==> src/rtl/divisor_secuencial_pkg.sv <==
// Shared ALU definitions for the sequential divider: FSM state type and
// iteration-counter sizing helper.
package divisor_secuencial_pkg;

  typedef enum logic [1:0] {IDLE, RUN, DONE} div_state_t;

  // Counter width for a divider of n-bit operands.
  function automatic int unsigned cnt_width(input int unsigned n);
    return $clog2(n + 1);
  endfunction

endpackage

==> src/rtl/divisor_secuencial_sumador.sv <==
// W-bit ripple adder with carry in/out; the divider uses it as a subtractor.
module divisor_secuencial_sumador #(
  parameter int unsigned W = 5
) (
  input  logic [W-1:0] a,
  input  logic [W-1:0] b,
  input  logic         cin,
  output logic [W-1:0] sum,
  output logic         cout
);

  assign {cout, sum} = {1'b0, a} + {1'b0, b} + {{W{1'b0}}, cin};

endmodule

==> src/rtl/divisor_secuencial.sv <==
// N-bit unsigned restoring divider, one trial subtraction per RUN cycle,
// driven through a start/done handshake.
module divisor_secuencial
  import divisor_secuencial_pkg::*;
#(
  parameter int unsigned N = 4
) (
  input  logic         clk,
  input  logic         rst_n,
  input  logic         start,
  input  logic [N-1:0] dividend,
  input  logic [N-1:0] divisor,
  output logic         busy,
  output logic         done,
  output logic [N-1:0] quotient,
  output logic [N-1:0] remainder,
  output logic         div_by_zero
);

  localparam int unsigned CW = cnt_width(N);
  localparam logic [CW-1:0] LastIter = CW'(N - 1);

  div_state_t    state;
  logic [N:0]    r;
  logic [N-1:0]  q;
  logic [N-1:0]  d;
  logic [CW-1:0] cnt;

  logic [N:0]    r_shift;
  logic [N:0]    t;
  logic          no_borrow;
  logic [N:0]    r_next;
  logic [N-1:0]  q_next;

  assign r_shift = {r[N-1:0], q[N-1]};

  // R' - D computed as R' + ~D + 1; carry-out set means R' >= D.
  divisor_secuencial_sumador #(
    .W (N + 1)
  ) u_sumador (
    .a    (r_shift),
    .b    (~{1'b0, d}),
    .cin  (1'b1),
    .sum  (t),
    .cout (no_borrow)
  );

  assign r_next = no_borrow ? t : r_shift;
  assign q_next = {q[N-2:0], no_borrow};

  always_ff @(posedge clk or negedge rst_n) begin
    if (!rst_n) begin
      state       <= IDLE;
      r           <= '0;
      q           <= '0;
      d           <= '0;
      cnt         <= '0;
      busy        <= 1'b0;
      done        <= 1'b0;
      quotient    <= '0;
      remainder   <= '0;
      div_by_zero <= 1'b0;
    end else begin
      case (state)
        IDLE: begin
          done <= 1'b0;
          if (start) begin
            r    <= '0;
            q    <= dividend;
            d    <= divisor;
            cnt  <= '0;
            busy <= 1'b1;
            if (divisor == '0) begin
              state       <= DONE;
              done        <= 1'b1;
              quotient    <= '1;
              remainder   <= dividend;
              div_by_zero <= 1'b1;
            end else begin
              state <= RUN;
            end
          end
        end
        RUN: begin
          r   <= r_next;
          q   <= q_next;
          cnt <= cnt + CW'(1);
          if (cnt == LastIter) begin
            state       <= DONE;
            done        <= 1'b1;
            quotient    <= q_next;
            remainder   <= r_next[N-1:0];
            div_by_zero <= 1'b0;
          end
        end
        DONE: begin
          state <= IDLE;
          busy  <= 1'b0;
          done  <= 1'b0;
        end
        default: state <= IDLE;
      endcase
    end
  end

endmodule

==> config.mk <==
export PLATFORM = ihp-sg13g2
export DESIGN_NAME = divisor_secuencial
export DESIGN_NICKNAME = d
export VERILOG_FILES = /design/src/rtl/divisor_secuencial_pkg.sv /design/src/rtl/divisor_secuencial_sumador.sv /design/src/rtl/divisor_secuencial.sv
export SDC_FILE = /design/constraint.sdc
export NUM_CORES = 1
export LEC_CHECK = 0
export BUFFER_PORTS_ARGS = -buffer_cell sg13g2_buf_2
export CORE_MARGIN = 25
export CORE_UTILIZATION = 50
export CTS_CLUSTER_SIZE = 6
export DETAILED_ROUTE_END_ITERATION = 7
export PLACE_DENSITY = 0.69
export SYNTH_ARGS = -nofsm -noshare
export SYNTH_HDL_FRONTEND = slang
export SYNTH_SLANG_ARGS = --single-unit
==> constraint.sdc <==
create_clock -name clk -period 1.7 [get_ports clk]
set_clock_uncertainty 0.2 [all_clocks]
set_input_delay 0.17 -clock clk [delete_from_list [all_inputs] [get_ports clk]]
set_output_delay 0.17 -clock clk [all_outputs]
set_load 0.05 [all_outputs]
==> results.sh, run 1 <==
export IMPL_metal4_usage_pct=0
export IMPL_critical_path_arrival_ps=1370
export IMPL_yosys_mux_area_fraction_pct=4.10
export IMPL_grt_pass1_vias=1291
export IMPL_cts_root_buf="buf_4"
export IMPL_fin_cells=204
export IMPL_die_area_um2=15300
export IMPL_hpwl_um=4050
export IMPL_n_antenna_cell=0
export IMPL_synth_ff_type="dfrbpq_1"
export IMPL_ys_top_cells_by_area="dfrbpq_1 51%, o21ai_1 8.7%, nand2_1 4.8%, a21o_1 3.8%, mux2_1 3.4%"
export IMPL_peakVddDrop_mv=6.91
export IMPL_initial_core_util_pct=51.6
export IMPL_multi_input_area_um2=1180
export IMPL_startpoint_type="flip-flop"
export IMPL_nets=217
export IMPL_critPathTopFamily="simple AND/OR/NAND/NOR gates"
export IMPL_min_path_type="input port to flip-flop"
export IMPL_finalSetupTns_ps=0
export IMPL_die_h_um=124
export IMPL_critPathSlowestCell="dfrbpq_1"
export IMPL_busiest_layer="Metal2"
export IMPL_metal4_length_um=95
export IMPL_cts_path_max_buffers=2
export IMPL_finalHoldViolCount=0
export IMPL_synth_simple_gate_area_share_pct=20.3
export IMPL_synth_compound_area_share_pct=18.9
export IMPL_synth_top_cell_area_share_pct=50.8
export IMPL_netlist_instances=167
export IMPL_ios=22
export IMPL_required_ps=1570
export IMPL_setup_violations=0
export IMPL_grt_pass1_wl_um=8170
export IMPL_nWellTaps=0
export IMPL_rsz0062_at_grt="no"
export IMPL_cts_buffers=5
export IMPL_placementRows=19
export IMPL_synth_xor_area_share_pct=0.537
export IMPL_cp_end_kind="flip-flop"
export IMPL_cp_buffers_inverters=1
export IMPL_htree_levels=2
export IMPL_overflow=0
export IMPL_synth_nets=178
export IMPL_power_leakage_nw=147
export IMPL_place_inst=193
export IMPL_tritoncts="done"
export IMPL_crit_top_cell="o21ai_1"
export IMPL_slew_headroom_pct=86.9
export IMPL_final_antenna_net_count=0
export IMPL_cts_setup_buffers=0
export IMPL_avgSynthCellArea_um2=16.2
export IMPL_io_buffers=21
export IMPL_clock_latency_ps=190
export IMPL_drt_iter0_markers=89
export IMPL_grt_max_degree=9
export IMPL_drv_slew=0
export IMPL_grt_antenna_before_repair=0
export IMPL_cts_sinks=28
export IMPL_synth_seq_cells=28
export IMPL_vias=1286
export IMPL_core_area_um2=5240
export IMPL_finalCritPeriodShare_pct=88.6
export IMPL_maxCapViolations=0
export IMPL_drtPass1Iterations=4
export IMPL_syn_area_um2=2700
export IMPL_die_x_um=124
export IMPL_seq_area_um2=1370
export IMPL_drv_fanout=0
export IMPL_syn2layout_area_growth_pct=14.1
export IMPL_grt_total_usage_pct=4.68
export IMPL_via_per_inst=6.30
export IMPL_wirelength_um=5120
export IMPL_drc=0
export IMPL_min_period_ps=1510
export IMPL_metal2_usage_pct=11.2
export IMPL_ys_types=27
export IMPL_wl_metal2_um=2630
export IMPL_wl_per_cell_um=25.1
export IMPL_drive_gt1_share_pct=14.7
export IMPL_path_class="flip-flop to flip-flop"
export IMPL_worstMarginPinSlew_ps=330
export IMPL_place_congestion=0.500
export IMPL_ys_warn_count=1
export IMPL_synth_most_common_cell="dfrbpq_1"
export IMPL_yosysSeqAreaShare_pct=50.8
export IMPL_slowest_delay_ps=270
export IMPL_path_max_fanout=8
export IMPL_p_per_area_nw_per_um2=920
export IMPL_yosysTopAreaCell="dfrbpq_1"
export IMPL_yosys_top_cells_count="28 x dfrbpq_1, 26 x o21ai_1, 18 x nand2_1, 16 x inv_1, 9 x nand3_1"
export IMPL_clkTransAtPathRegs_ps=50
export IMPL_dr_wl_metal3_um=2390
export IMPL_max_freq_mhz=664
export IMPL_worstPathCellList="inv_1, o21ai_1, and4_1, or4_1, mux2_1, o21ai_1"
export IMPL_status="completed"
export IMPL_gr_usage_metal3_pct=7.90
export IMPL_synth_comb_area_leader="simple AND/OR/NAND/NOR gates"
export IMPL_fill_cells=302
[kinds of logic after synthesis]
family | count (synthesis)
buffers and inverters | 21
AND/OR/NAND/NOR | 61
XOR/XNOR | 1
flip-flops | 28
AO/OA/AOI/OAI | 50
multiplexers | 6
[registers in the layout, summed over array words and instances, names as in the netlist]
name and count:
d 4, q 4, quotient 4, r 4, remainder 4, cnt 3
state 2, busy 1, div_by_zero 1, done 1
[cell usage in the layout, fill, tap and decap left out]
cell / n
dfrbpq_1: 28
o21ai_1: 26
buf_2: 21
nand2_1: 18
inv_1: 16
nand3_1: 9
buf_1: 9
a21o_1: 8
nor2_1: 7
a21oi_1: 7
a22oi_1: 6
buf_4: 6
dlygate4sd3_1: 6
and2_1: 5
mux2_1: 5
nor2b_1: 4
nand2b_1: 4
nor3_1: 3
or4_1: 3
a221oi_1: 3
nor4_1: 2
nor2b_2: 2
mux2_2: 1
or2_1: 1
or3_1: 1
and4_1: 1
xnor2_1: 1
and3_1: 1
[layout make-up]
class / instances / area share (%)
inverter: 16 / 2.83
multi-input combinational: 118 / 38.4
sequential: 28 / 44.5
timing repair buffer: 37 / 11.9
clock buffer: 5 / 2.35
[what timing repair did]
item	4_1_cts	5_1_grt
hold endpoints to repair	8	0
resized for setup	0	0
hold buffers	6	0
[per-stage QoR]
stage          util, %  instance area, µm²  setup slack, ps  hold WS (ps)  power [mW]
5_1_grt           58.8                3080             95.1          13.9        3.00
3_3_place_gp      55.6                2910              233          81.0        2.56
2_1_floorplan        -                2700              410          65.6        2.30
4_1_cts           58.8                3080              207          4.66        2.84
6_report          58.8                3080              194          9.15        2.84
3_5_place_dp      55.6                2910              131          84.0        2.59
[path summary, 6_finish.rpt]
kind | startpoint | to | slack, ps | cells past startpoint
setup / recovery | r[0]$_DFFE_PN0P_ | remainder[3]$_DFFE_PN0P_ | 190 | 6
hold / removal | dividend[0] | remainder[0]$_DFFE_PN0P_ | 9 | 3
setup reg to reg | r[0]$_DFFE_PN0P_ | remainder[3]$_DFFE_PN0P_ | 190 | 6
hold reg to reg | quotient[0]$_DFFE_PN0P_ | quotient[0]$_DFFE_PN0P_ | 100 | 2
max in group asynchronous | rst_n | d[3]$_DFFE_PN0P_ | 520 | 4
min in group asynchronous | rst_n | busy$_DFFE_PN0P_ | 330 | 2
[power breakdown]
part,internal [mW],switching (mW)
clock,0.109,0.127
sequential,1.30,0.181
combinational,0.450,0.671
total,1.86,0.979
[metal layers]
layer / up-vias / part of all wire (%)
Metal1: 683 / -
Metal2: 579 / 51
Metal3: 24 / 47
Metal4: 0 / 1.9
Metal5: - / 0
[worst register-to-register path: stages (launching register included)]
cell	delay (ps)
dfrbpq_1	270
inv_1	100
o21ai_1	210
and4_1	210
or4_1	130
mux2_1	170
o21ai_1	90
Note: power is estimated with default switching activity, not from simulation.
==> run 2, diff against run 1 <==
Settings changed: BUFFER_PORTS_ARGS -buffer_cell sg13g2_buf_2 to -buffer_cell sg13g2_buf_1.
==> run 2 against run 1 <==
Compared with the run above: final area fell by 2.1%; hold slack improved by 4.1 ps; clock power barely moved; critical path depth rose by 3; critical path type is now input port to flip-flop; largest cell class unchanged; largest power group unchanged; highest routed layer is now Metal5.
==> results.sh, run 2 (same netlist as run 1, synthesis figures left out) <==
export IMPL_hold_ws_ps=13.3
export IMPL_cts_root_buf="buf_4"
export IMPL_startpoint_type="input port"
export IMPL_clock_latency_ps=190
export IMPL_path_max_fanout=7
export IMPL_setup_violations=0
export IMPL_cp_end_kind="flip-flop"
export IMPL_final_antenna_net_count=0
export IMPL_required_ps=1560
export IMPL_place_congestion=0.513
export IMPL_fin_cells=202
export IMPL_hpwl_um=3880
export IMPL_core_area_um2=5240
export IMPL_status="completed"
export IMPL_n_antenna_cell=0
export IMPL_p_per_area_nw_per_um2=923
export IMPL_fill_cells=288
export IMPL_cts_buffers=5
export IMPL_slew_headroom_pct=89.0
export IMPL_grt_pass1_wl_um=7840
export IMPL_htree_levels=2
export IMPL_grt_max_degree=9
export IMPL_overflow=0
export IMPL_initial_core_util_pct=51.6
export IMPL_grt_antenna_before_repair=0
export IMPL_min_period_ps=1590
export IMPL_place_inst=193
export IMPL_fin_total_pwr_mw=2.78
export IMPL_final_common_cell="buf_1"
export IMPL_drc=0
export IMPL_nWellTaps=0
export IMPL_drtPass1Iterations=4
export IMPL_die_x_um=124
export IMPL_vias=1282
export IMPL_finalHoldViolCount=0
export IMPL_grt_total_usage_pct=4.48
export IMPL_critical_path_arrival_ps=1450
export IMPL_finalSetupTns_ps=0
export IMPL_rsz0062_at_grt="no"
export IMPL_cts_path_max_buffers=2
export IMPL_nets=215
export IMPL_io_buffers=21
export IMPL_peakVddDrop_mv=4.69
export IMPL_placementRows=19
export IMPL_drv_fanout=0
export IMPL_max_freq_mhz=630
export IMPL_die_h_um=124
export IMPL_maxCapViolations=0
export IMPL_wirelength_um=4910
export IMPL_drive_gt1_share_pct=4.95
export IMPL_ios=22
export IMPL_drv_slew=0
export IMPL_drt_iter0_markers=73
export IMPL_path_class="input port to flip-flop"
export IMPL_layout_common_cells="30 x buf_1, 28 x dfrbpq_1, 26 x o21ai_1"
export IMPL_syn2layout_area_growth_pct=11.7
export IMPL_cts_sinks=28
export IMPL_die_area_um2=15300
export IMPL_wl_per_cell_um=24.3
export IMPL_clkTransAtPathRegs_ps=40
export IMPL_final_core_util_pct=57.6
export IMPL_min_path_type="input port to flip-flop"
export IMPL_power_leakage_nw=154
export IMPL_grt_pass1_vias=1287
export IMPL_tritoncts="done"
export IMPL_via_per_inst=6.35
export IMPL_worstMarginPinSlew_ps=276
export IMPL_finalCritPeriodShare_pct=93.4
-- run 2: per-layer routing --
metal | wire length (µm) | GRT usage, % | up-vias
Metal5 | 22 | 0 | -
Metal4 | 130 | 0 | 2
Metal3 | 2350 | 7.62 | 25
Metal2 | 2400 | 10.6 | 577
Metal1 | - | - | 678
-- run 2: power by group --
group / internal, mW / switching, mW / total, mW
logic: 0.421 / 0.654 / 1.08
clock network: 0.109 / 0.129 / 0.238
registers: 1.30 / 0.174 / 1.47
-- run 2: cell type report --
type	count	area (µm²)	share of cell area, %
clock buffers	5	72.6	2.41
flip-flops and latches	28	1370	45.5
inverters	16	87.1	2.89
repair buffers	35	292	9.68
multi-input cells	118	1190	39.6
-- run 2: final timing paths --
check	from	depth (start not counted)	to	slack [ps]
setup / recovery	divisor[2]	9	quotient[2]$_DFFE_PN0P_	110
hold / removal	dividend[0]	3	remainder[0]$_DFFE_PN0P_	10
setup reg to reg	r[0]$_DFFE_PN0P_	6	remainder[3]$_DFFE_PN0P_	230
hold reg to reg	quotient[0]$_DFFE_PN0P_	2	quotient[0]$_DFFE_PN0P_	100
max in group asynchronous	rst_n	2	d[3]$_DFFE_PN0P_	920
min in group asynchronous	rst_n	1	q[0]$_DFFE_PN0P_	80
-- run 2: per-stage QoR --
step	setup slack (ps)	instance area, µm²
floorplan	410	2700
global placement	240	2870
detailed placement	192	2870
CTS	25.2	3000
global route	35.0	3020
finish	113	3020
-- run 2: what timing repair did --
| item | 4_1_cts | 5_1_grt |
|---|---|---|
| endpoints found under the setup margin | 0 | 5 |
| hold endpoints to repair | 4 | 0 |
| setup buffers | 0 | 0 |
| hold buffers | 4 | 0 |
| resized for setup | 0 | 2 |
-- run 2: worst max-delay path, cell delays in order --
cell and delay [ps]:
dlygate4sd3_1 360, buf_1 100, nor4_2 200, nand2_1 90, a21o_1 180, inv_1 120, buf_2 140, o21ai_1 60
o21ai_1 40
==> run 3, diff against run 2 <==
Settings changed: ABC_AREA set to 1, PLACE_DENSITY 0.69 to 0.7.
==> run 3 against run 2 <==
Compared with the run above: power grew 0.48%; wire length down 11%; count of clock-buffer cells in the layout is the same; synthesized area down 6.2%; final area is 4.6% lower; synthesized cell count is 9.6% lower; non-clock buffer count is the same; register-to-register slack gained 30 ps; critical endpoint is now remainder[0]$_DFFE_PN0P_.
==> results.sh, run 3 <==
export IMPL_placed_area_um2=2710
export IMPL_maxCapViolations=0
export IMPL_max_freq_mhz=625
export IMPL_path_max_fanout=8
export IMPL_core_area_um2=4800
export IMPL_drtPass1Iterations=4
export IMPL_final_area_um2=2880
export IMPL_drive_gt1_share_pct=20.7
export IMPL_clock_latency_ps=200
export IMPL_setup_violations=0
export IMPL_critical_path_arrival_ps=1490
export IMPL_required_ps=1590
export IMPL_cts_sinks=28
export IMPL_initial_core_util_pct=52.8
export IMPL_die_area_um2=14700
export IMPL_via_per_inst=5.59
export IMPL_placementRows=18
export IMPL_grt_pass1_wl_um=6980
export IMPL_dr_wl_metal3_um=1700
export IMPL_finalSetupTns_ps=0
export IMPL_cts_path_max_buffers=2
export IMPL_cts_root_buf="buf_4"
export IMPL_die_x_um=121
export IMPL_path_class="input port to flip-flop"
export IMPL_hpwl_um=3390
export IMPL_wirelength_um=4360
export IMPL_final_common_cell="buf_1"
export IMPL_ys_warn_count=1
export IMPL_drt_iter0_markers=66
export IMPL_wl_metal2_um=2600
export IMPL_syn_area_um2=2530
export IMPL_cp_end_kind="flip-flop"
export IMPL_grt_antenna_before_repair=0
export IMPL_synth_ff_type="dfrbpq_1"
export IMPL_hold_ws_ps=3.65
export IMPL_yosysSeqAreaShare_pct=54.2
export IMPL_ys_top_cells_by_area="dfrbpq_1 54%, o21ai_1 5.4%, nand2_2 5.2%, a21oi_1 4.7%, nor2_2 4.3%"
export IMPL_final_core_util_pct=59.9
export IMPL_power_leakage_nw=135
export IMPL_synth_most_common_cell="dfrbpq_1"
export IMPL_place_congestion=0.498
export IMPL_n_antenna_cell=0
export IMPL_clkTransAtPathRegs_ps=50
export IMPL_synth_top_cell_area_share_pct=54.2
export IMPL_finalCritPeriodShare_pct=94.2
export IMPL_grt_max_degree=9
export IMPL_grt_pass1_vias=1151
export IMPL_tritoncts="done"
export IMPL_r2r_slack_ps=260
export IMPL_ys_types=26
export IMPL_cts_buffers=5
export IMPL_ios=22
export IMPL_min_period_ps=1600
export IMPL_grt_total_usage_pct=4.40
export IMPL_drv_slew=0
export IMPL_metal4_length_um=65
export IMPL_worstMarginPinSlew_ps=237
export IMPL_nets=201
export IMPL_htree_levels=2
export IMPL_die_h_um=121
export IMPL_drv_fanout=0
export IMPL_yosysTopAreaCell="dfrbpq_1"
export IMPL_vias=1050
export IMPL_synth_nets=162
export IMPL_wl_per_cell_um=23.2
export IMPL_synth_seq_cells=28
export IMPL_syn2layout_area_growth_pct=13.6
export IMPL_startpoint_type="input port"
export IMPL_overflow=0
export IMPL_min_path_type="input port to flip-flop"
export IMPL_io_buffers=21
export IMPL_rsz0062_at_grt="no"
export IMPL_drc=0
export IMPL_netlist_instances=151
export IMPL_yosys_top_cells_count="28 x dfrbpq_1, 15 x o21ai_1, 14 x nand2_1, 13 x a21oi_1"
export IMPL_avgSynthCellArea_um2=16.8
export IMPL_p_per_area_nw_per_um2=972
export IMPL_nWellTaps=0
export IMPL_final_antenna_net_count=0
export IMPL_peakVddDrop_mv=7.83
export IMPL_layout_common_cells="29 x buf_1, 28 x dfrbpq_1, 15 x o21ai_1"
export IMPL_status="completed"
export IMPL_slew_headroom_pct=90.6
export IMPL_finalHoldViolCount=0
export IMPL_top_layer="Metal4"
[run 3: cell types whose count changed after synthesis, moves of 4 or more]
cell and delta:
a21oi_1 +6, a22oi_1 -5, and2_1 -5, inv_1 -4, inv_2 +5, mux2_1 -4, nand2_1 -4, nand2_2 +12
nor2_2 +10, o21ai_1 -11
[run 3: critical path: stages]
cell           delay (ps)
dlygate4sd3_1         360
buf_1                  90
nor4_2                120
nand3b_1              110
nand3_1               210
buf_2                 180
buf_1                  90
a21oi_1                70
a21oi_1                80
[run 3: logic make-up after synthesis]
family | Yosys count | synth area share, %
simple gates | 59 | 21.6
compound gates | 36 | 14.1
buf+inv | 23 | 7.16
xor+xnor | 4 | 2.29
mux | 1 | 0.716
flops | 28 | 54.2
[run 3: area by class of cell]
type	count	area (µm²)
Clock buffer	5	72.6
Fill cell	262	1920
Inverter	20	142
Multi-Input combinational cell	100	991
Sequential cell	28	1370
Timing Repair Buffer	35	301
[run 3: repair_timing]
| action | 4_1_cts | 5_1_grt |
|---|---|---|
| endpoints found under the setup margin | 0 | 7 |
| hold buffers | 5 | 0 |
| gates resized for setup | 0 | 2 |
| hold endpoints to repair | 5 | 0 |
| setup buffers | 0 | 0 |
[run 3: power breakdown]
part | internal [mW] | total, mW | switching, mW
Clock | 0.109 | 0.247 | 0.138
Combinational | 0.370 | 1.12 | 0.750
Sequential | 1.32 | 1.43 | 0.114
[run 3: per-stage QoR]
step,power (mW),cells,setup slack [ps]
3_5_place_dp,2.56,178,140
5_1_grt,2.98,188,12.9
2_1_floorplan,2.31,151,502
3_3_place_gp,2.53,178,176
6_report,2.80,188,99.0
4_1_cts,2.81,188,16.7
[run 3: final timing paths]
path,from,end,cells past startpoint
setup / recovery,divisor[1],remainder[0]$_DFFE_PN0P_,9
hold / removal,dividend[0],remainder[0]$_DFFE_PN0P_,3
setup reg to reg,state[0]$_DFFE_PN0P_,remainder[0]$_DFFE_PN0P_,8
hold reg to reg,busy$_DFFE_PN0P_,busy$_DFFE_PN0P_,2
max in group asynchronous,rst_n,d[1]$_DFFE_PN0P_,2
min in group asynchronous,rst_n,remainder[0]$_DFFE_PN0P_,1
[run 3: layer usage]
layer,up-vias,GRT usage (%)
Metal1,591,-
Metal2,447,11.8
Metal3,12,6.39
Metal4,0,0
Metal5,-,0
